This run uses the IHP SG13G2 PDK with a modified .lib file. The gates' delay, capacitance and power values were changed, so the results differ from those of the original IHP SG13G2. The other PDK files (.lef, .gds, wire RC) are unchanged.

<file path="config.mk">
export PLATFORM = ihp-sg13g2
export DESIGN_NAME = stream_aligner
export DESIGN_NICKNAME = d
export VERILOG_FILES = /design/src/rtl/stream_aligner.sv
export SDC_FILE = /design/constraint.sdc
export NUM_CORES = 1
export LEC_CHECK = 0
export BUFFER_PORTS_ARGS = -buffer_cell sg13g2_buf_2
export CORE_MARGIN = 20
export CORE_UTILIZATION = 60
export CTS_BUF_LIST = sg13g2_buf_4 sg13g2_buf_8 sg13g2_buf_16
export DETAILED_ROUTE_END_ITERATION = 8
export LIB_FILES = /design/modified/sg13g2_stdcell_typ_1p20V_25C.lib
export MAX_ROUTING_LAYER = Metal4
export PLACE_DENSITY_LB_ADDON = 0.15
export SYNTH_ARGS = -nofsm -noshare
export SYNTH_HDL_FRONTEND = slang
export SYNTH_SLANG_ARGS = --single-unit
</file>
<file path="constraint.sdc">
create_clock -name clock -period 3.6 [get_ports clock]
set_clock_uncertainty 0.2 [all_clocks]
set_input_delay 0.54 -clock clock [delete_from_list [all_inputs] [get_ports clock]]
set_output_delay 0.54 -clock clock [all_outputs]
set_load 0.01 [all_outputs]
</file>
<file path="src/rtl/stream_aligner.sv">
`timescale 1ns/1ps
// stream_aligner
// Drops incoming samples until a sync-marked beat (tuser=1) arrives, then
// forwards a frame of exactly max_cnt beats with tlast on the final beat.
// The output is a single register stage; control/status sit behind a small
// word-addressed register port with combinational read data.
module stream_aligner #(
    parameter int DATA_WIDTH = 32,
    parameter int CNT_WIDTH  = 32
) (
    input  logic                  clock,
    input  logic                  reset,
    input  logic                  in_tvalid,
    output logic                  in_tready,
    input  logic [DATA_WIDTH-1:0] in_tdata,
    input  logic                  in_tuser,
    output logic                  out_tvalid,
    input  logic                  out_tready,
    output logic [DATA_WIDTH-1:0] out_tdata,
    output logic                  out_tlast,
    input  logic                  reg_wr,
    input  logic [4:0]            reg_addr,
    input  logic [31:0]           reg_wdata,
    output logic [31:0]           reg_rdata
);

    typedef enum logic [1:0] {
        ST_IDLE   = 2'd0,
        ST_SEARCH = 2'd1,
        ST_PASS   = 2'd2,
        ST_DONE   = 2'd3
    } state_t;

    // Register read/write path is at least 32 bits wide so a counter of any
    // width can be zero-extended or truncated onto the 32-bit bus.
    localparam int REG_WIDTH = (CNT_WIDTH > 32) ? CNT_WIDTH : 32;

    localparam logic [CNT_WIDTH-1:0] CNT_ZERO = CNT_WIDTH'(1'b0);
    localparam logic [CNT_WIDTH-1:0] CNT_ONE  = CNT_WIDTH'(1'b1);

    localparam logic [2:0] ADDR_EN      = 3'd0;
    localparam logic [2:0] ADDR_ALIGNED = 3'd1;
    localparam logic [2:0] ADDR_CNT     = 3'd2;
    localparam logic [2:0] ADDR_MAX     = 3'd3;
    localparam logic [2:0] ADDR_PASS    = 3'd4;

    state_t                 state;
    state_t                 state_next;

    logic                   en;
    logic                   cnt_passthrough;
    logic [CNT_WIDTH-1:0]   max_cnt;
    logic [CNT_WIDTH-1:0]   cnt;

    logic                   out_free;
    logic [CNT_WIDTH-1:0]   cnt_inc;
    logic                   hit_last;
    logic                   load;
    logic                   aligned;

    logic [2:0]             word_addr;
    logic [REG_WIDTH-1:0]   cnt_wide;
    logic [REG_WIDTH-1:0]   max_wide;
    logic [REG_WIDTH-1:0]   wdata_wide;

    // Packet-position helpers shared by the FSM and the datapath
    always_comb begin
        out_free = !out_tvalid || out_tready;
        cnt_inc  = cnt + CNT_ONE;
        // max_cnt of zero means an unbounded packet: never flag a last beat
        hit_last = (max_cnt != CNT_ZERO) && (cnt_inc == max_cnt);
        aligned  = (state == ST_PASS);
    end

    // FSM state register
    always_ff @(posedge clock) begin
        if (reset) begin
            state <= ST_IDLE;
        end else begin
            state <= state_next;
        end
    end

    // FSM next-state logic
    always_comb begin
        state_next = state;
        case (state)
            ST_IDLE: begin
                if (en) begin
                    state_next = ST_SEARCH;
                end else begin
                    state_next = ST_IDLE;
                end
            end
            ST_SEARCH: begin
                // Disable only completes once nothing is left in the output stage
                if (!en && out_free) begin
                    state_next = ST_IDLE;
                end else if (load && hit_last && !cnt_passthrough) begin
                    state_next = ST_DONE;
                end else if (load) begin
                    state_next = ST_PASS;
                end else begin
                    state_next = ST_SEARCH;
                end
            end
            ST_PASS: begin
                if (!en && out_free) begin
                    state_next = ST_IDLE;
                end else if (load && hit_last && !cnt_passthrough) begin
                    state_next = ST_DONE;
                end else begin
                    state_next = ST_PASS;
                end
            end
            ST_DONE: begin
                if (!en && out_free) begin
                    state_next = ST_IDLE;
                end else begin
                    state_next = ST_DONE;
                end
            end
            default: begin
                state_next = ST_IDLE;
            end
        endcase
    end

    // FSM outputs: input handshake and output-register load strobe
    always_comb begin
        in_tready = 1'b0;
        load      = 1'b0;
        case (state)
            ST_IDLE: begin
                in_tready = 1'b0;
                load      = 1'b0;
            end
            ST_SEARCH: begin
                // Non-sync beats are consumed and dropped; only the sync beat loads
                in_tready = en && out_free;
                load      = in_tvalid && in_tready && in_tuser;
            end
            ST_PASS: begin
                in_tready = en && out_free;
                load      = in_tvalid && in_tready;
            end
            ST_DONE: begin
                in_tready = 1'b0;
                load      = 1'b0;
            end
            default: begin
                in_tready = 1'b0;
                load      = 1'b0;
            end
        endcase
    end

    // Beat counter: clears on the way to IDLE, wraps per packet in passthrough
    always_ff @(posedge clock) begin
        if (reset) begin
            cnt <= CNT_ZERO;
        end else if (state_next == ST_IDLE) begin
            cnt <= CNT_ZERO;
        end else if (load) begin
            if (hit_last && cnt_passthrough) begin
                cnt <= CNT_ZERO;
            end else begin
                cnt <= cnt_inc;
            end
        end else begin
            cnt <= cnt;
        end
    end

    // Output register stage: load on accept, drain on downstream ready, hold when stalled
    always_ff @(posedge clock) begin
        if (reset) begin
            out_tvalid <= 1'b0;
            out_tdata  <= {DATA_WIDTH{1'b0}};
            out_tlast  <= 1'b0;
        end else if (load) begin
            out_tvalid <= 1'b1;
            out_tdata  <= in_tdata;
            out_tlast  <= hit_last;
        end else if (out_tready) begin
            out_tvalid <= 1'b0;
            out_tdata  <= out_tdata;
            out_tlast  <= out_tlast;
        end else begin
            out_tvalid <= out_tvalid;
            out_tdata  <= out_tdata;
            out_tlast  <= out_tlast;
        end
    end

    // Address decode and width adaptation between counters and the 32-bit bus
    always_comb begin
        word_addr  = reg_addr[4:2];
        cnt_wide   = REG_WIDTH'(cnt);
        max_wide   = REG_WIDTH'(max_cnt);
        wdata_wide = REG_WIDTH'(reg_wdata);
    end

    // Control registers: written by the register port, unmapped writes ignored
    always_ff @(posedge clock) begin
        if (reset) begin
            en              <= 1'b0;
            cnt_passthrough <= 1'b0;
            max_cnt         <= CNT_ZERO;
        end else if (reg_wr) begin
            case (word_addr)
                ADDR_EN: begin
                    en <= reg_wdata[0];
                end
                ADDR_MAX: begin
                    max_cnt <= CNT_WIDTH'(wdata_wide);
                end
                ADDR_PASS: begin
                    cnt_passthrough <= reg_wdata[0];
                end
                default: begin
                    en              <= en;
                    cnt_passthrough <= cnt_passthrough;
                    max_cnt         <= max_cnt;
                end
            endcase
        end else begin
            en              <= en;
            cnt_passthrough <= cnt_passthrough;
            max_cnt         <= max_cnt;
        end
    end

    // Combinational read mux; unmapped words read as zero
    always_comb begin
        reg_rdata = 32'd0;
        case (word_addr)
            ADDR_EN: begin
                reg_rdata = {31'd0, en};
            end
            ADDR_ALIGNED: begin
                reg_rdata = {31'd0, aligned};
            end
            ADDR_CNT: begin
                reg_rdata = cnt_wide[31:0];
            end
            ADDR_MAX: begin
                reg_rdata = max_wide[31:0];
            end
            ADDR_PASS: begin
                reg_rdata = {31'd0, cnt_passthrough};
            end
            default: begin
                reg_rdata = 32'd0;
            end
        endcase
    end

endmodule

</file>
<file path="ihp-sg13g2_excerpts/config.mk">
# From ihp-sg13g2/config.mk (excerpt)
# A value set with ?= is a default, which the design's own settings replace.
export DONT_USE_CELLS += \
sg13g2_lgcp_1 \
sg13g2_sighold \
sg13g2_slgcp_1 \
sg13g2_dfrbp_2
export CORE_MARGIN ?= 17.5
export PLACE_DENSITY ?= 0.65
export MIN_ROUTING_LAYER    ?= Metal2
export MAX_ROUTING_LAYER    ?= Metal5
</file>
<file path="ihp-sg13g2_excerpts/tech.lef">
# From ihp-sg13g2/lef/sg13g2_tech.lef (excerpt)
LAYER Metal1
  TYPE ROUTING ;
  DIRECTION HORIZONTAL ;
  PITCH 0.42 ;
  WIDTH 0.16 ;
END Metal1
LAYER Metal2
  TYPE ROUTING ;
  DIRECTION VERTICAL ;
  PITCH 0.48 ;
  WIDTH 0.20 ;
END Metal2
LAYER Metal3
  TYPE ROUTING ;
  DIRECTION HORIZONTAL ;
  PITCH 0.42 ;
  WIDTH 0.20 ;
END Metal3
LAYER Metal4
  TYPE ROUTING ;
  DIRECTION VERTICAL ;
  PITCH 0.48 ;
  WIDTH 0.20 ;
END Metal4
LAYER Metal5
  TYPE ROUTING ;
  DIRECTION HORIZONTAL ;
  PITCH 0.42 ;
  WIDTH 0.20 ;
END Metal5
# From ihp-sg13g2/lef/sg13g2_stdcell.lef (excerpt)
SITE CoreSite
  CLASS CORE ;
  SIZE 0.48 BY 3.78 ;
END CoreSite
</file>
<file path="ihp-sg13g2_excerpts/setRC.tcl">
# From ihp-sg13g2/setRC.tcl (excerpt)
# Resistance in kohm and capacitance in pF, per um of wire. Final timing uses extracted values instead.
set_layer_rc -layer Metal2 -resistance 2.53519E-03 -capacitance 1.69121E-04
set_layer_rc -layer Metal3 -resistance 1.54329E-03 -capacitance 1.82832E-04
set_layer_rc -layer Metal4 -resistance 6.31424E-04 -capacitance 1.66454E-04
set_layer_rc -layer Metal5 -resistance 6.84051E-04 -capacitance 8.57431E-05
set_wire_rc -signal -resistance 2.07259E-03 -capacitance 1.73072E-04
set_wire_rc -clock -resistance 2.48603E-03 -capacitance 1.44812E-04
</file>
<file path="ihp-sg13g2_excerpts/modified/cells.lib">
/* Modified .lib (not the original IHP SG13G2 values) */
/* An excerpt, not the whole library; the values are the modified ones that the flow read. Cells:
   for some kinds of gate, the type with the most instances after synthesis of run 1. It also covers
   part of the worst setup path after layout of run 1. Some of that path's arcs have their delay
   table, with only the index points near the path's slews and loads. Of an arc's conditions, only
   those that set its delay on the path are kept. Further tables are examples, with their first few
   index points only. Other cells, attributes and tables are omitted. */
/* /design/modified/sg13g2_stdcell_typ_1p20V_25C.lib (modified) */
library (sg13g2_stdcell_typ_1p20V_25C) {
  delay_model : table_lookup;
  capacitive_load_unit (1,pf);
  leakage_power_unit : "1pW";
  time_unit : "1ns";
  voltage_unit : "1V";
  nom_voltage : 1.2;
  power_lut_template (POWER_7x7ds1) {
    variable_1 : input_transition_time;
    variable_2 : total_output_net_capacitance;
  }
  lu_table_template (TIMING_DELAY_7x7ds1) {
    variable_1 : input_net_transition;
    variable_2 : total_output_net_capacitance;
  }
  power_lut_template (passive_POWER_7x1ds1) {
    variable_1 : input_transition_time;
  }
  cell (sg13g2_a21oi_1) {
    area : 9.072;
    cell_leakage_power : 137.372;
    pin (Y) {
      direction : "output";
      function : "!((A1*A2)+B1)";
    }
    pin (A1) {
      direction : "input";
      capacitance : 0.00313448;
      rise_capacitance : 0.00310536;
      fall_capacitance : 0.0031636;
    }
    pin (A2) {
      direction : "input";
      capacitance : 0.00317147;
      rise_capacitance : 0.00321965;
      fall_capacitance : 0.00312329;
    }
    pin (B1) {
      direction : "input";
      capacitance : 0.00299342;
      rise_capacitance : 0.00306675;
      fall_capacitance : 0.0029201;
    }
  }
  cell (sg13g2_a22oi_1) {
    area : 10.8486;
    pin (Y) {
      direction : "output";
      function : "!((A1*A2)+(B1*B2))";
      timing () {
        related_pin : "A1";
        timing_sense : negative_unate;
        timing_type : combinational;
        when : "(A2 * B1)";
        cell_fall (TIMING_DELAY_7x7ds1) {
          index_1 ("0.0186, 0.0966");
          index_2 ("0.001, 0.0234");
          values ( \
            "0.035591, 0.111736", \
            "0.060869, 0.145367" \
          );
        }
      }
    }
    pin (A1) {
      direction : "input";
      capacitance : 0.00322775;
      rise_capacitance : 0.00320379;
      fall_capacitance : 0.00325172;
    }
    pin (A2) {
      direction : "input";
      capacitance : 0.00321952;
      rise_capacitance : 0.00327294;
      fall_capacitance : 0.0031661;
    }
    pin (B1) {
      direction : "input";
      capacitance : 0.00315938;
      rise_capacitance : 0.00330205;
      fall_capacitance : 0.00301673;
    }
    pin (B2) {
      direction : "input";
      capacitance : 0.00313601;
      rise_capacitance : 0.00320194;
      fall_capacitance : 0.00307008;
    }
  }
  cell (sg13g2_and4_1) {
    area : 14.5152;
    cell_leakage_power : 151.909;
    pin (X) {
      direction : "output";
      function : "(A*B*C*D)";
      timing () {
        related_pin : "C";
        timing_sense : positive_unate;
        timing_type : combinational;
        cell_rise (TIMING_DELAY_7x7ds1) {
          index_1 ("0.0966, 0.174");
          index_2 ("0.0234, 0.039, 0.0648");
          values ( \
            "0.153443, 0.181615, 0.226492", \
            "0.167532, 0.19578, 0.240851" \
          );
        }
      }
    }
    pin (A) {
      direction : "input";
      capacitance : 0.00315179;
      rise_capacitance : 0.00313401;
      fall_capacitance : 0.00316958;
    }
    pin (B) {
      direction : "input";
      capacitance : 0.0033194;
      rise_capacitance : 0.00336525;
      fall_capacitance : 0.00327354;
    }
    pin (C) {
      direction : "input";
      capacitance : 0.00331328;
      rise_capacitance : 0.00337151;
      fall_capacitance : 0.00325506;
    }
    pin (D) {
      direction : "input";
      capacitance : 0.00332387;
      rise_capacitance : 0.00339465;
      fall_capacitance : 0.00325307;
    }
  }
  cell (sg13g2_buf_1) {
    area : 7.2576;
    cell_leakage_power : 219.531;
    pin (X) {
      direction : "output";
      function : "A";
      timing () {
        related_pin : "A";
        timing_sense : positive_unate;
        timing_type : combinational;
        cell_rise (TIMING_DELAY_7x7ds1) {
          index_1 ("0.0186, 0.0966, 0.174, 0.3294");
          index_2 ("0.0234, 0.039");
          values ( \
            "0.0680358, 0.0937457", \
            "0.0880445, 0.113796", \
            "0.10076, 0.126462", \
            "0.119595, 0.14525" \
          );
        }
      }
      internal_power () {
        related_pin : "A";
        rise_power (POWER_7x7ds1) {
          index_1 ("0.0186, 0.0966, 0.174");
          index_2 ("0.001, 0.0234");
          values ( \
            "0.00422867, 0.00453207", \
            "0.00402786, 0.00427654", \
            "0.00405597, 0.0042384" \
          );
        }
      }
    }
    pin (A) {
      direction : "input";
      capacitance : 0.00215022;
      rise_capacitance : 0.00217809;
      fall_capacitance : 0.00212235;
    }
  }
  cell (sg13g2_dfrbpq_1) {
    area : 48.9888;
    cell_leakage_power : 668.776;
    pin (Q) {
      direction : "output";
      function : "IQ";
      timing () {
        related_pin : "CLK";
        timing_sense : non_unate;
        timing_type : rising_edge;
        cell_rise (TIMING_DELAY_7x7ds1) {
          index_1 ("0.0186, 0.0966");
          index_2 ("0.039, 0.0648");
          values ( \
            "0.256926, 0.32664", \
            "0.29404, 0.363407" \
          );
        }
      }
    }
    pin (CLK) {
      direction : "input";
      capacitance : 0.0025758;
      rise_capacitance : 0.0027615;
      fall_capacitance : 0.00235916;
      internal_power () {
        rise_power (passive_POWER_7x1ds1) {
          index_1 ("0.0186, 0.0966, 0.174");
          values ( \
            "0.0108259, 0.0104473, 0.0104732" \
          );
        }
      }
    }
    pin (D) {
      direction : "input";
      capacitance : 0.00132025;
      rise_capacitance : 0.00131086;
      fall_capacitance : 0.00132964;
    }
    pin (RESET_B) {
      direction : "input";
      capacitance : 0.00473059;
      rise_capacitance : 0.00473983;
      fall_capacitance : 0.00472289;
    }
    ff (IQ,IQN) {
      clear : "RESET_B'";
      clocked_on : "CLK";
      next_state : "D";
    }
  }
  cell (sg13g2_inv_1) {
    area : 5.4432;
    cell_leakage_power : 66.1534;
    pin (Y) {
      direction : "output";
      function : "!(A)";
      timing () {
        related_pin : "A";
        timing_sense : negative_unate;
        timing_type : combinational;
        cell_rise (TIMING_DELAY_7x7ds1) {
          index_1 ("0.0186, 0.0966");
          index_2 ("0.001, 0.0234, 0.039");
          values ( \
            "0.0154235, 0.0636727, 0.0961028", \
            "0.0298751, 0.0955342, 0.129256" \
          );
        }
      }
    }
    pin (A) {
      direction : "input";
      capacitance : 0.00381371;
      rise_capacitance : 0.00388254;
      fall_capacitance : 0.00374489;
    }
  }
  cell (sg13g2_mux2_1) {
    area : 18.144;
    cell_leakage_power : 492.678;
    pin (X) {
      direction : "output";
      function : "(!S*A0)+(S*A1)";
      timing () {
        related_pin : "S";
        timing_sense : positive_unate;
        timing_type : combinational;
        when : "(!A0 * A1)";
        cell_fall (TIMING_DELAY_7x7ds1) {
          index_1 ("0.174, 0.3294");
          index_2 ("0.001, 0.0234");
          values ( \
            "0.155867, 0.221289", \
            "0.188588, 0.25729" \
          );
        }
      }
    }
    pin (A0) {
      direction : "input";
      capacitance : 0.00364252;
      rise_capacitance : 0.00369814;
      fall_capacitance : 0.00358688;
    }
    pin (A1) {
      direction : "input";
      capacitance : 0.00377884;
      rise_capacitance : 0.00383424;
      fall_capacitance : 0.00372344;
    }
    pin (S) {
      direction : "input";
      capacitance : 0.00661591;
      rise_capacitance : 0.00667653;
      fall_capacitance : 0.00655528;
    }
  }
  cell (sg13g2_nand2_1) {
    area : 7.2576;
    cell_leakage_power : 131.618;
    pin (Y) {
      direction : "output";
      function : "!(A*B)";
      internal_power () {
        related_pin : "B";
        rise_power (POWER_7x7ds1) {
          index_1 ("0.0186, 0.0966");
          index_2 ("0.001, 0.0234, 0.039");
          values ( \
            "0.00209078, 0.00224892, 0.00222247", \
            "0.00192727, 0.00210301, 0.00210858" \
          );
        }
      }
    }
    pin (A) {
      direction : "input";
      capacitance : 0.00334768;
      rise_capacitance : 0.00339606;
      fall_capacitance : 0.0032993;
    }
    pin (B) {
      direction : "input";
      capacitance : 0.00345462;
      rise_capacitance : 0.00359139;
      fall_capacitance : 0.00331783;
    }
  }
  cell (sg13g2_nand2b_1) {
    area : 9.072;
    pin (Y) {
      direction : "output";
      function : "!(!A_N*B)";
      timing () {
        related_pin : "A_N";
        timing_sense : positive_unate;
        timing_type : combinational;
        cell_fall (TIMING_DELAY_7x7ds1) {
          index_1 ("0.0186, 0.0966");
          index_2 ("0.001, 0.0234");
          values ( \
            "0.0588913, 0.149165", \
            "0.0891666, 0.179998" \
          );
        }
      }
    }
    pin (A_N) {
      direction : "input";
      capacitance : 0.00260093;
      rise_capacitance : 0.00263564;
      fall_capacitance : 0.00256622;
    }
    pin (B) {
      direction : "input";
      capacitance : 0.00350943;
      rise_capacitance : 0.0036467;
      fall_capacitance : 0.00337217;
    }
  }
  cell (sg13g2_nor2b_1) {
    area : 9.072;
    cell_leakage_power : 221.439;
    pin (Y) {
      direction : "output";
      function : "!(A+!B_N)";
    }
    pin (A) {
      direction : "input";
      capacitance : 0.00277731;
      rise_capacitance : 0.00284751;
      fall_capacitance : 0.0027071;
    }
    pin (B_N) {
      direction : "input";
      capacitance : 0.00215263;
      rise_capacitance : 0.00218132;
      fall_capacitance : 0.00212395;
    }
  }
  cell (sg13g2_nor4_1) {
    area : 10.8864;
    pin (Y) {
      direction : "output";
      function : "!(A+B+C+D)";
      timing () {
        related_pin : "B";
        timing_sense : negative_unate;
        timing_type : combinational;
        cell_rise (TIMING_DELAY_7x7ds1) {
          index_1 ("0.0186, 0.0966");
          index_2 ("0.001, 0.0234");
          values ( \
            "0.0876687, 0.298475", \
            "0.107468, 0.319245" \
          );
        }
      }
    }
    pin (A) {
      direction : "input";
      capacitance : 0.00283741;
      rise_capacitance : 0.00280478;
      fall_capacitance : 0.00287004;
    }
    pin (B) {
      direction : "input";
      capacitance : 0.00285285;
      rise_capacitance : 0.00284418;
      fall_capacitance : 0.00286151;
    }
    pin (C) {
      direction : "input";
      capacitance : 0.00282371;
      rise_capacitance : 0.00283686;
      fall_capacitance : 0.00281056;
    }
    pin (D) {
      direction : "input";
      capacitance : 0.00269096;
      rise_capacitance : 0.00277824;
      fall_capacitance : 0.00260369;
    }
  }
  cell (sg13g2_o21ai_1) {
    area : 9.072;
    cell_leakage_power : 172.23;
    pin (Y) {
      direction : "output";
      function : "!((A1+A2)*B1)";
      timing () {
        related_pin : "A1";
        timing_sense : negative_unate;
        timing_type : combinational;
        cell_rise (TIMING_DELAY_7x7ds1) {
          index_1 ("0.0186, 0.0966");
          index_2 ("0.001, 0.0234");
          values ( \
            "0.0407733, 0.136412", \
            "0.0581625, 0.15618" \
          );
        }
      }
    }
    pin (A1) {
      direction : "input";
      capacitance : 0.00397843;
      rise_capacitance : 0.00408773;
      fall_capacitance : 0.00386913;
    }
    pin (A2) {
      direction : "input";
      capacitance : 0.00394191;
      rise_capacitance : 0.0041625;
      fall_capacitance : 0.00372132;
    }
    pin (B1) {
      direction : "input";
      capacitance : 0.00378736;
      rise_capacitance : 0.00389355;
      fall_capacitance : 0.00368118;
    }
  }
  cell (sg13g2_or4_1) {
    area : 14.5152;
    cell_leakage_power : 158.86;
    pin (X) {
      direction : "output";
      function : "(A+B+C+D)";
      timing () {
        related_pin : "A";
        timing_sense : positive_unate;
        timing_type : combinational;
        cell_rise (TIMING_DELAY_7x7ds1) {
          index_1 ("0.0186, 0.0966");
          index_2 ("0.001, 0.0234, 0.039");
          values ( \
            "0.044583, 0.0905461, 0.119708", \
            "0.0730158, 0.118878, 0.14805" \
          );
        }
      }
    }
    pin (A) {
      direction : "input";
      capacitance : 0.00354535;
      rise_capacitance : 0.0035634;
      fall_capacitance : 0.00352731;
    }
    pin (B) {
      direction : "input";
      capacitance : 0.0034211;
      rise_capacitance : 0.00346918;
      fall_capacitance : 0.00337302;
    }
    pin (C) {
      direction : "input";
      capacitance : 0.00337621;
      rise_capacitance : 0.00344606;
      fall_capacitance : 0.00330639;
    }
    pin (D) {
      direction : "input";
      capacitance : 0.00326374;
      rise_capacitance : 0.0034066;
      fall_capacitance : 0.00312087;
    }
  }
  cell (sg13g2_tiehi) {
    area : 7.2576;
    cell_leakage_power : 73.7439;
    pin (L_HI) {
      direction : "output";
      function : "1";
    }
  }
  cell (sg13g2_xor2_1) {
    area : 14.5152;
    cell_leakage_power : 256.896;
    pin (X) {
      direction : "output";
      function : "(A^B)";
      timing () {
        related_pin : "A";
        timing_sense : non_unate;
        timing_type : combinational;
        cell_rise (TIMING_DELAY_7x7ds1) {
          index_1 ("0.0186, 0.0966");
          index_2 ("0.001, 0.0234, 0.039");
          values ( \
            "0.0552026, 0.179227, 0.264171", \
            "0.0820992, 0.210341, 0.295561" \
          );
        }
      }
    }
    pin (A) {
      direction : "input";
      capacitance : 0.00810083;
      rise_capacitance : 0.00819725;
      fall_capacitance : 0.0080044;
    }
    pin (B) {
      direction : "input";
      capacitance : 0.00724121;
      rise_capacitance : 0.00735565;
      fall_capacitance : 0.00712677;
    }
  }
}
</file>
# results with the modified .lib
* Yosys cells after proc, flatten, opt, wreduce, memory -nomap -nowiden *
Cells that the tools add are included.

operators by class
  $add $sub $neg = 1
  multipliers = 0
  mux-type cells = 14
  divide/modulo/power cells = 0
  shift-type cells = 0
  equal/unequal tests = 8
  $lt $le $gt $ge = 0
  bitwise gates (word level) = 0
  reductions and logical operators = 23

operator list
  operator                 count
  $pmux W32 S5             1
  $add A32 B1 Y32 const B  1
  $eq A32 B32 Y1           1
  $mux W32                 1
  $reduce_bool A32 Y1      1
  $mux W2                  5
  $logic_and A1 B1 Y1      8
  $pmux W2 S4              1
  $eq A3 B2 Y1 const B     2
  $reduce_and A2 Y1        3
  $reduce_or A2 Y1         3
  $eq A2 B2 Y1 const B     2
  $logic_not A2 Y1         2
  $mux W1                  4
  $eq A3 B1 Y1 const B     1
  $eq A3 B3 Y1 const B     1
  $logic_not A1 Y1         3
  $logic_not A3 Y1         1
  $pmux W1 S3              1
  $eq A2 B1 Y1 const B     1
  $pmux W1 S2              1
  $reduce_bool A2 Y1       1
  $logic_or A1 B1 Y1       1

word-level totals
  bits in registers = 102
  memories kept = 0
  ROM bits = 0
  output and inout port bits = 67
  bits in writable memories = 0
  bits in latches = 0
  logic and storage cells = 54

* Depth between registers and ports, before layout *
Gate-level depths: netlist of run 1.

  depth in word-level cells = 13
  mapped depth = 14

* Worst setup path before layout of run 1 *
OpenSTA, ideal clock, no wires.

  path kind = input to output
  start point = in reg_addr[2]
  end point = out reg_rdata[17]
  arrival time = 1.000 ns
  data required time = 2.860 ns
  slack = 1.860 ns
  stages = 7
  buffers on the path = 3
  path through = buf_1 -> nor2b_1 -> and2_1 -> buf_1 -> buf_1 -> a22oi_1 -> inv_1

on the way
  longest elaborated chain between the ends = 2
  elaborated cells between the ends (all ways) = 6

RTL lines
  element                                     RTL line  source
  start, declared                             22        input logic [4:0] reg_addr,
  $eq A3 B3 Y1, or another cell as far along  237       case (word_addr)
  $pmux W32 S5 (*)                            237
  end, declared                               24        output logic [31:0] reg_rdata

Mark *: on every way between the ends. The rest lies on a longest branch, timed or not.

* Worst setup path after layout of run 1 *
  start point = reg cnt[8]
  end point = reg cnt[11]

on the way
  longest elaborated chain between the ends = 10
  elaborated cells between the ends (all ways) = 14

RTL lines
  element                             RTL line  source
  start, declared                     53        logic [CNT_WIDTH-1:0] cnt;
  start signal, assigned              168       cnt <= cnt_inc;
  start signal, assigned              171       cnt <= cnt;
  $add A32 B1 Y32 (*)                 69        cnt_inc = cnt + CNT_ONE;
  $eq A32 B32 Y1                      71        hit_last = (max_cnt != CNT_ZERO) && (cnt_inc == max_cnt);
  $logic_and A1 B1 Y1                 71
  $logic_and A1 B1 Y1 (2 in series)   99, 110
  $mux W1 or $mux W2 (tied branches)  110, 99
  $mux W2 (on tied branches)          108, 97
  $pmux W2 S4                         87        case (state)
  $logic_not A2 Y1                    162       end else if (state_next == ST_IDLE) begin
  $reduce_or A2 Y1 (no line)          n/a

Marked as above.
A chain may end at the register's enable or synchronous reset.

* Cells and area after synthesis of run 1, for the excerpt's cell types *
instances and area
  library cell      count  total area (sq um)
  nand2_1           155    1124.9
  dfrbpq_1          102    4996.9
  buf_1             101    733.0
  a21oi_1           76     689.5
  a22oi_1           56     607.5
  nand2b_1          47     426.4
  inv_1             41     223.2
  or4_1             27     391.9
  nor2b_1           21     190.5
  o21ai_1           15     136.1
  xor2_1            14     203.2
  mux2_1            13     235.9
  nor4_1            13     141.5
  and4_1            12     174.2
  tiehi             1      7.3
  other types (18)  216    2429.5
  all cells         910    12711.4

* Cell delays on the worst setup path of the routed design of run 1 *
Loads are pin plus wire capacitance. Wire resistance can move a delay away from a plain table lookup.

start of the path
  path kind = register to register
  clock arrival at the launching flip-flop = 0.1567 ns

arcs
  library cell  arc     edge in and out  input wire delay (ns)  input transition (ns)  fanout  output load (pF)  arc delay (ns)
  dfrbpq_1      CLK->Q  rise->rise       0.0000                 0.0156                 8       0.0496            0.2833
  nand4_1       B->Y    rise->fall       0.0010                 0.1993                 6       0.0393            0.4201
  nor3_2        B->Y    fall->rise       0.0007                 0.4229                 6       0.0336            0.2535
  nand4_1       C->Y    rise->fall       0.0008                 0.2220                 2       0.0146            0.2348
  mux2_1        S->X    fall->fall       0.0002                 0.1880                 1       0.0106            0.1870
  nor4_1        B->Y    fall->rise       0.0002                 0.0549                 1       0.0051            0.1355
  and4_1        C->X    rise->rise       0.0000                 0.1140                 7       0.0388            0.1840
  buf_1         A->X    rise->rise       0.0002                 0.1065                 6       0.0282            0.0973
  buf_1         A->X    rise->rise       0.0006                 0.0715                 7       0.0357            0.1016
  buf_1         A->X    rise->rise       0.0002                 0.0892                 7       0.0331            0.1018
  a22oi_1       A1->Y   rise->fall       0.0005                 0.0830                 1       0.0051            0.0716
  nand2b_1      A_N->Y  fall->fall       0.0000                 0.0514                 1       0.0035            0.0818

at the end point
  arrival time = 2.3136 ns
  data required time = 3.4410 ns
  slack = 1.1274 ns

# results with the modified .lib
==> results of run 1 <==
==> state kept, by name, summed over array words and instances, names as in the netlist <==
name             count
out_tdata           32
out_tvalid           1
cnt                 32
out_tlast            1
max_cnt             32
en                   1
cnt_passthrough      1
state                2
==> stage by stage <==
stage / worst slack, ns / util / instances
after floorplan: 1.86 / - / 1011
after global placement: 1.18 / 0.708 / 1130
after detailed placement: 1.16 / 0.708 / 1130
after CTS: 1.15 / 0.752 / 1157
after global routing: 0.936 / 0.752 / 1157
final: 1.13 / 0.752 / 1157
==> where the power goes <==
part	internal, mW	switching [mW]	total, mW
Clock	0.562	0.347	0.909
Combinational	0.0363	0.0611	0.0976
Sequential	1.52	0.00839	1.53
Total	2.12	0.416	2.53
==> routing by layer <==
layer / routed length [um] / vias up / global-route usage
Metal5: 0 / - / -
Metal4: 1060 / 0 / 0.00303
Metal3: 12600 / 189 / 0.175
Metal2: 14600 / 3098 / 0.277
Metal1: - / 3607 / -
==> layout make-up <==
| type | instances | area (um2) |
|---|---|---|
| multi-input cells | 650 | 6440 |
| fillers | 945 | 5020 |
| flip-flops and latches | 102 | 5000 |
| repair buffers | 235 | 1960 |
| clock buffers | 27 | 894 |
| tie cells | 102 | 740 |
| inverters | 41 | 223 |
==> cell families (layout without fill, tap and decap cells) <==
logic type	Yosys count	count (layout)	synth area share
other cells	1	102	0.000571
flops	102	102	0.393
mux	13	13	0.0186
simple gates	450	450	0.330
buf+inv	157	303	0.0998
xor+xnor	26	26	0.0297
compound gates	161	161	0.128
==> synth_stat cells, types with 3 or more instances <==
cell type / instances
or3_1: 7
inv_1: 41
and2_1: 11
and3_1: 7
buf_1: 101
nor3_1: 9
or4_1: 27
buf_8: 6
nor2_1: 15
xor2_1: 14
or2_1: 6
nand2b_1: 47
a21oi_1: 76
a21o_1: 5
nand3_1: 78
nand3b_1: 13
a221oi_1: 9
nor4_1: 13
o21ai_1: 15
and4_1: 12
nor4_2: 3
dfrbpq_1: 102
buf_4: 3
nor2b_1: 21
nand2_1: 155
nand4_1: 25
mux2_1: 13
xnor2_1: 12
buf_2: 4
a22oi_1: 56
==> cell usage in the layout (no fill, tap or decap), drive strengths merged, types with 10 or more instances in the layout <==
| master | instances |
|---|---|
| buf | 262 |
| nand2 | 155 |
| dfrbpq | 102 |
| tiehi | 102 |
| nand3 | 78 |
| a21oi | 76 |
| a22oi | 56 |
| nand2b | 47 |
| inv | 41 |
| or4 | 27 |
| nand4 | 25 |
| nor2b | 21 |
| nor4 | 16 |
| nor2 | 15 |
| o21ai | 15 |
| xor2 | 14 |
| mux2 | 13 |
| nand3b | 13 |
| and4 | 12 |
| xnor2 | 12 |
| and2 | 11 |
| nor3 | 10 |
==> worst min-delay path, cell delays in order (launching register included) <==
cell and delay, ns:
dfrbpq_1 0.16, nand2_1 0.03, a21oi_1 0.04
==> path summary, 6_finish.rpt <==
kind,from,endpoint,slack (ns),depth (start not counted)
worst max-delay path,cnt[8]$_SDFFE_PP0P_,cnt[11]$_SDFFE_PP0P_,1.13,11
worst max register to register,cnt[8]$_SDFFE_PP0P_,cnt[11]$_SDFFE_PP0P_,1.13,11
worst min-delay path,out_tdata[6]$_SDFFE_PP0P_,out_tdata[6]$_SDFFE_PP0P_,0.07,2
worst min register to register,out_tdata[6]$_SDFFE_PP0P_,out_tdata[6]$_SDFFE_PP0P_,0.07,2
==> flow_summary.yaml, run 1 <==
die:
  io_pins: 142
  tap-cell-count: 0
  rows: 37
  die_h_um: 186
  die_width_um: 186
  die-area_um2: 34400
  core_um2: 20300
  start_util: 0.627
final_layout:
  drive_gt1_frac: 0.147
  nets: 1224
  antenna_cells: 0
  syn_to_final_growth_pct: 20.0
  post-route-cell-area_um2: 15300
global_routing:
  grt_start_max_net_pins: 17
  grt_usage: 0.153
  overflow: 0
  grt_pass1_wl_mm: 44.3
  antenna_found_initial: 0
  first_global_vias: 6829
cts:
  cts_resized: 0
  cts_buffer_depth: 2
  insertion_delay_ns: 0.16
  cts_setup_buffers: 0
  clk_pin_slew_worst_paths_ns: 0.02
  cts_hold_buf: 0
  cts_buffers: 17
  cts_tree: "built"
  cts_root_buffer: "buf_8"
  h-tree-depth: 4
  clock-sinks: 102
setup_path:
  critPathTopFamily: "simple AND/OR/NAND/NOR gates"
  startpoint_type: "flip-flop"
  cp_common_cell: "buf_1"
  crit_arrival_ns: 2.31
  slowest_delay_ns: 0.42
  worstSetupPathType: "flip-flop to flip-flop"
  worstPathRequired_ns: 3.44
  crit_slowest_cell: "nand4_1"
  cp-end-kind: "flip-flop"
  path_cells: "nand4_1 -> nor3_2 -> nand4_1 -> mux2_1 -> nor4_1 -> and4_1 -> buf_1 -> buf_1 -> buf_1 -> a22oi_1 -> nand2b_1"
  path_buf_inv: 3
  path_max_fanout: 8
synthesis:
  syn_avg_cell_area_um2: 14.0
  synthCells: 910
  synth_top_area_cell: "dfrbpq_1"
  yosys_warnings: 1
  ys_ff_latch: 102
  ys_seq_area_frac: 0.393
  synth_top_area_share: 0.393
  ys.flop_type: "dfrbpq_1"
  yosys.cell_types.count: 33
  synthTopCellsByArea: "dfrbpq_1, nand2_1, buf_1"
  synth.cell_area_um2: 12700
flow_run:
  cap_violations: 0
timing:
  rsz0062_at_grt: "false"
  worstMarginPinSlew_ns: 0.423
  fin_crit_sh: 0.687
  drv_slew: 0
  final-setup-viol-count: 0
  hold_violations: 0
  max-slew-margin-rel: 0.831
  fmax_mhz: 404
  fin_crit_ns: 2.47
  drv_fanout: 1
  tns_ns: 0
  hold_slack_ns: 0.0715
routing:
  num_vias: 6894
  drt_wl_total_mm: 28.3
  dr.pass1.iters: 5
  ant_nets: 0
  vias_per_cell: 5.96
  drc: 0
  drt_iter0_drc: 455
  avgRoutedWirePerCell_um: 24.5
run_status:
  violations: "fanout limit"
  status: "finished with violations"
hold_path:
  hold_class: "flip-flop to flip-flop"
placed_design:
  dpl-instance-area_um2: 14400
  gp_congestion: 0.725
  dpl.hpwl_mm: 22.2
  port_buffers: 139
pwr:
  leakage_nw: 559
  power_mw: 2.53
  power_density_nw_per_um2: 166
  vdd_ir_drop_max_uv: 2680
Note: power is estimated with default switching activity, not from simulation.
==> run 2, diff against run 1 <==
--- a/config.mk
+++ b/config.mk
@@ -5,9 +5,10 @@
 export SDC_FILE = /design/constraint.sdc
 export NUM_CORES = 1
 export LEC_CHECK = 0
+export ABC_AREA = 1
 export BUFFER_PORTS_ARGS = -buffer_cell sg13g2_buf_2
 export CORE_MARGIN = 20
-export CORE_UTILIZATION = 60
+export CORE_UTILIZATION = 51
 export CTS_BUF_LIST = sg13g2_buf_4 sg13g2_buf_8 sg13g2_buf_16
 export DETAILED_ROUTE_END_ITERATION = 8
 export LIB_FILES = /design/modified/sg13g2_stdcell_typ_1p20V_25C.lib
==> constraint.sdc (replaced) <==
create_clock -name clock -period 2 [get_ports clock]
set_clock_uncertainty 0.2 [all_clocks]
set_input_delay 0.3 -clock clock [delete_from_list [all_inputs] [get_ports clock]]
set_output_delay 0.3 -clock clock [all_outputs]
set_load 0.01 [all_outputs]
# results with the modified .lib
==> run 2 against run 1 <==
Against the previous run:
- the flow finishes with violations (fanout limit, setup timing)
- die area increased by 4.9%
- clock power increased by 79%
- global-route usage decreased by 1.2 points
- cell count increased by 14%
- critical path depth increased by 20
- via count decreased by 2.6%
- synthesized cell count decreased by 7.3%
- design area increased by 6.8%
- worst hold slack got worse by 0.016 ns
- synthesized area decreased by 9.7%
- flip-flop and latch count unchanged
- first-iteration DRC count decreased by 14%
- critical endpoint is now cnt[23]$_SDFFE_PP0P_
==> flow_summary.yaml, run 2 <==
routing:
  route.metal3.wl_mm: 12.1
  drc: 0
  ant_nets: 0
  drt_iter0_drc: 390
  dr.pass1.iters: 4
  num_vias: 6712
  drt_wl_total_mm: 27.5
  dr_wl_metal4_um: 852
  avgRoutedWirePerCell_um: 20.9
  wl_metal2_mm: 14.5
  vias_per_cell: 5.09
timing:
  worstMarginPinSlew_ns: 0.315
  fin_crit_sh: 1.23
  rsz0062_at_grt: "true"
  fin_ws_ns: -0.458
  drv_slew: 0
  max-slew-margin-rel: 0.875
  fmax_mhz: 407
  fin_crit_ns: 2.46
  drv_fanout: 1
  final-setup-viol-count: 34
  hold_violations: 0
setup_path:
  cp_common_cell: "buf_2"
  worstSetupPathType: "flip-flop to flip-flop"
  r2r-start: "cnt[1]$_SDFFE_PP0P_"
  r2r_slack_ns: -0.46
  slowest_delay_ns: 0.18
  r2r_end: "cnt[23]$_SDFFE_PP0P_"
  worstPathRequired_ns: 1.85
  cp-end-kind: "flip-flop"
  crit_arrival_ns: 2.31
  path_max_fanout: 5
  reg2reg_depth: 31
  crit_slowest_cell: "dfrbpq_2"
  startpoint_type: "flip-flop"
pwr:
  power_density_nw_per_um2: 285
  power_mw: 4.63
  leakage_nw: 627
  vdd_ir_drop_max_uv: 5570
flow_run:
  cap_violations: 0
final_layout:
  drive_gt1_frac: 0.237
  antenna_cells: 0
  final_common_cell: "buf_1"
  nets: 1386
  fillers: 1029
  mostFrequentLayoutCells: "buf_1, buf_2, o21ai_1, inv_1, tiehi"
  syn_to_final_growth_pct: 41.8
  largest_registers: "cnt x32, max_cnt x32, out_tdata x32"
  fin_util: 0.757
hold_path:
  worstHoldPathCells: 2
  hold_class: "flip-flop to flip-flop"
  hold_path_end: "out_tdata[19]$_SDFFE_PP0P_"
  hp-start: "out_tdata[19]$_SDFFE_PP0P_"
cts:
  cts_buffers: 17
  cts_root_buffer: "buf_8"
  insertion_delay_ns: 0.16
  h-tree-depth: 4
  clk_pin_slew_worst_paths_ns: 0.02
  clock-sinks: 102
  cts_buffer_depth: 2
  cts_tree: "built"
synthesis:
  ys.flop_type: "dfrbpq_1"
  synth_top_area_share: 0.435
  ys_seq_area_frac: 0.435
  syn_avg_cell_area_um2: 13.6
  ys_ff_latch: 102
  synthCells: 844
  synth_common_cells: "o21ai_1, nor2_1, nand2_1, dfrbpq_1, inv_1"
  synth.most_common_cell: "o21ai_1"
  yosys.cell_types.count: 29
  synthTopCellsByArea: "dfrbpq_1, o21ai_1, nor2_1"
  yosys_warnings: 1
  synth.cell_area_um2: 11500
  synth_top_area_cell: "dfrbpq_1"
die:
  tap-cell-count: 0
  die_h_um: 190
  start_util: 0.534
  rows: 38
  core_um2: 21500
  io_pins: 142
  die_width_um: 190
  die-area_um2: 36100
global_routing:
  grt_usage: 0.141
  grt_start_max_net_pins: 17
  antenna_found_initial: 0
  grt_pass1_wl_mm: 43.0
  overflow: 0
  first_global_vias: 6844
placed_design:
  port_buffers: 139
  dpl.hpwl_mm: 21.6
  gp_congestion: 0.715
run_status:
  violations: "fanout limit, setup timing"
  status: "finished with violations"
==> run 2: cell types whose count changed in the layout (fill, tap and decap cells not counted), sizes merged, moves of 27 or more <==
cell,previous run,this run
nor3,10,42
inv,41,102
a22oi,56,2
nand2b,47,2
or4,27,0
nor2,15,116
nand2,155,104
o21ai,15,142
nand3,78,15
buf,262,420
==> run 2: layout make-up <==
type,instances,area (um2),area share
clock buffer,27,894,0.0549
inverter,102,555,0.0341
multi-input combinational,593,5630,0.346
sequential,102,5000,0.307
tie,102,740,0.0455
timing repair buffer,393,3460,0.213
==> run 2: worst max-delay path by stage <==
| stage | start | slack, ns | end |
|---|---|---|---|
| global placement | cnt[2]$_SDFFE_PP0P_ | -0.37 | cnt[12]$_SDFFE_PP0P_ |
| floorplan | cnt[0]$_SDFFE_PP0P_ | -0.54 | cnt[18]$_SDFFE_PP0P_ |
| global route | cnt[2]$_SDFFE_PP0P_ | -0.58 | cnt[18]$_SDFFE_PP0P_ |
| detailed placement | cnt[3]$_SDFFE_PP0P_ | -0.39 | cnt[14]$_SDFFE_PP0P_ |
| finish | cnt[1]$_SDFFE_PP0P_ | -0.46 | cnt[23]$_SDFFE_PP0P_ |
| CTS | cnt[2]$_SDFFE_PP0P_ | -0.37 | cnt[18]$_SDFFE_PP0P_ |
==> run 2: worst max-delay path: cells and delay by family (launching register included) <==
family	cells	cell delay, ns
flip-flops	1	0.18
buffers and inverters	11	0.58
AND/OR/NAND/NOR	19	1.34
AO/OA/AOI/OAI	1	0.05
==> run 2: what timing repair did <==
action / 4_1_cts / 5_1_grt
setup endpoints to repair: 34 / 34
setup buffers: 21 / 14
hold buffers: 0 / 0
resized for setup: 34 / 31
pin swaps: 13 / 18
==> run 2: through the flow <==
step           setup TNS, ns  hold WS, ns  instances  area (um2)  setup WS [ns]
6_report              -14.13       0.0556       1319       16300         -0.458
5_1_grt               -19.02       0.0558       1319       16300         -0.583
4_1_cts               -11.75       0.0563       1307       16000         -0.369
3_5_place_dp          -12.45       0.0551       1260       14700         -0.393
3_3_place_gp          -11.56       0.0501       1260       14700         -0.366
2_1_floorplan         -17.77       0.0653        945       12200         -0.537
==> run 2: logic make-up (layout without fill, tap and decap cells) <==
| kind of cell | Yosys count | after routing | share of synthesized area |
|---|---|---|---|
| compound gates | 218 | 218 | 0.173 |
| xor+xnor | 17 | 17 | 0.0215 |
| buf+inv | 148 | 522 | 0.0923 |
| flops | 102 | 102 | 0.435 |
| other cells | 1 | 102 | 0.000632 |
| simple gates | 358 | 358 | 0.278 |
==> run 2: routing by layer <==
metal   GRT usage  share of wire
Metal2      0.255           0.53
Metal5          -              0
Metal4          0          0.031
Metal3      0.163           0.44
==> run 2: power by group <==
part / internal (mW) / total [mW] / switching (mW)
combinational: 0.0844 / 0.245 / 0.161
sequential: 2.75 / 2.76 / 0.00821
clock: 1.01 / 1.63 / 0.622
==> run 3, diff against run 2 <==
--- a/config.mk
+++ b/config.mk
@@ -11,9 +11,11 @@
 export CORE_UTILIZATION = 51
 export CTS_BUF_LIST = sg13g2_buf_4 sg13g2_buf_8 sg13g2_buf_16
 export DETAILED_ROUTE_END_ITERATION = 8
+export HOLD_SLACK_MARGIN = 0.08
 export LIB_FILES = /design/modified/sg13g2_stdcell_typ_1p20V_25C.lib
 export MAX_ROUTING_LAYER = Metal4
 export PLACE_DENSITY_LB_ADDON = 0.15
 export SYNTH_ARGS = -nofsm -noshare
 export SYNTH_HDL_FRONTEND = slang
 export SYNTH_SLANG_ARGS = --single-unit
+export TNS_END_PERCENT = 10
# results with the modified .lib
==> run 3 against run 2 <==
Against the previous run:
- the run still ends with fanout limit, setup timing unresolved
- flip-flop and latch count did not move
- cell count increased by 8.6%
- via count increased by 15%
- register-to-register slack lost 0.098 ns
- design area up 9.5%
- power rose by 1.1%
- first-iteration DRC count rose by 27%
- sequential power about the same
- critical path depth down 1
- die area stayed put
- largest power group unchanged
==> flow_summary.yaml, run 3 (same netlist as run 2, synthesis figures left out) <==
placed_design:
  gp_congestion: 0.721
  place_inst: 1261
  port_buffers: 139
  dpl.hpwl_mm: 21.3
  dp_slack_ns: -0.405
final_layout:
  drive_gt1_frac: 0.219
  mostFrequentLayoutCells: "buf_1, buf_2, o21ai_1, tiehi, inv_1"
  fillers: 811
  nets: 1499
  fin_cells: 1432
  syn_to_final_growth_pct: 55.2
  antenna_cells: 0
  final_common_cell: "buf_1"
  largest_registers: "cnt x32, max_cnt x32, out_tdata x32"
cts:
  cts_root_buffer: "buf_8"
  clk_pin_slew_worst_paths_ns: 0.02
  cts_buffer_depth: 2
  insertion_delay_ns: 0.16
  cts_tree: "built"
  clock-sinks: 102
  cts_buffers: 17
  h-tree-depth: 4
pwr:
  p_int_mw: 3.88
  p_switching_mw: 0.810
  power_mw: 4.69
  sw_frac_of_total: 0.173
  leakage_nw: 598
  sequentialPowerShare: 0.588
  power_density_nw_per_um2: 263
  combPwrFrac: 0.063
  vdd_ir_drop_max_uv: 10500
  p_clk_frac: 0.349
routing:
  drt_wl_total_mm: 32.4
  wl_metal2_mm: 17.4
  route.metal3.wl_mm: 13.3
  drc: 0
  num_vias: 7707
  vias_per_cell: 5.38
  dr.pass1.iters: 5
  drt_iter0_drc: 495
  ant_nets: 0
  avgRoutedWirePerCell_um: 22.7
  dr_wl_metal4_mm: 1.73
timing:
  fmax_mhz: 391
  fin_crit_ns: 2.56
  hold_slack_ns: 0.0995
  max-slew-margin-rel: 0.870
  fin_ws_ns: -0.556
  drv_fanout: 1
  worstMarginPinSlew_ns: 0.326
  final-setup-viol-count: 34
  hold_violations: 0
  drv_slew: 0
  rsz0062_at_grt: "true"
  fin_crit_sh: 1.28
die:
  tap-cell-count: 0
  io_pins: 142
  die_width_um: 190
  die_h_um: 190
  start_util: 0.534
  core_um2: 21500
  die-area_um2: 36100
  rows: 38
setup_path:
  startpoint_type: "flip-flop"
  reg2reg_depth: 30
  crit_slowest_cell: "dfrbpq_2"
  path_buf_inv: 11
  worstSetupPathType: "flip-flop to flip-flop"
  critPathTopFamily: "simple AND/OR/NAND/NOR gates"
  path_depth: 30
  path_max_fanout: 8
  worstPathRequired_ns: 1.85
  crit_arrival_ns: 2.41
  cp-end-kind: "flip-flop"
  slowest_delay_ns: 0.18
global_routing:
  first_global_vias: 7451
  grt_pass1_wl_mm: 48.5
  grt_start_max_net_pins: 17
  grt_usage: 0.159
  overflow: 0
  antenna_found_initial: 0
hold_path:
  worstHoldPathCells: 3
  hold_class: "primary input to flip-flop"
run_status:
  status: "finished with violations"
  violations: "fanout limit, setup timing"
flow_run:
  cap_violations: 0
==> run 3: path summary, 6_finish.rpt <==
path                              startpoint                          to  slack, ns
hold reg to reg   out_tdata[17]$_SDFFE_PP0P_  out_tdata[17]$_SDFFE_PP0P_       0.11
hold / removal                 reg_wdata[31]    max_cnt[31]$_SDFFE_PP0P_        0.1
setup reg to reg         cnt[0]$_SDFFE_PP0P_        cnt[24]$_SDFFE_PP0P_      -0.56
setup / recovery         cnt[0]$_SDFFE_PP0P_        cnt[24]$_SDFFE_PP0P_      -0.56
==> run 3: layout make-up <==
type,count,area [um2],share of cell area
Multi-Input combinational cell,593,5640,0.316
Sequential cell,102,5000,0.281
Timing Repair Buffer,506,4990,0.280
Clock buffer,27,894,0.0502
Tie cell,102,740,0.0415
Inverter,102,557,0.0312
==> run 3: power by group through the flow <==
stage	combinational [mW]	sequential (mW)	clock, mW
after CTS	0.272	2.76	1.64
after global placement	0.223	2.77	0
after global routing	0.325	2.76	1.72
after detailed placement	0.225	2.77	0
after floorplan	0.122	2.77	0
final	0.296	2.76	1.63
==> run 3: repair_timing <==
action / CTS / global route
setup endpoints to repair: 34 / 34
hold endpoints to repair: 61 / 1
gates resized for setup: 26 / 41
hold buffers: 91 / 1
pin swaps: 8 / 15
setup buffers: 33 / 20
==> run 3: metal layers <==
layer   track usage  part of all wire  vias up
Metal1            -                 -     3894
Metal2        0.301              0.54     3507
Metal3        0.171              0.41      306
Metal4      0.00346             0.053        0
Metal5            -                 0        -
==> run 3: worst reg2reg max path, delay by kind of cell (launching register included) <==
| kind | cells | stage delay [ns] |
|---|---|---|
| buf+inv | 11 | 0.62 |
| compound gates | 1 | 0.04 |
| flops | 1 | 0.18 |
| simple gates | 18 | 1.40 |
==> run 3: through the flow <==
stage | instance area, um2 | setup TNS, ns | util
2_1_floorplan | 12200 | -17.75 | -
3_3_place_gp | 14700 | -10.49 | 0.685
3_5_place_dp | 14700 | -12.86 | 0.685
4_1_cts | 17500 | -10.47 | 0.814
5_1_grt | 17800 | -23.49 | 0.829
6_report | 17800 | -18.01 | 0.829
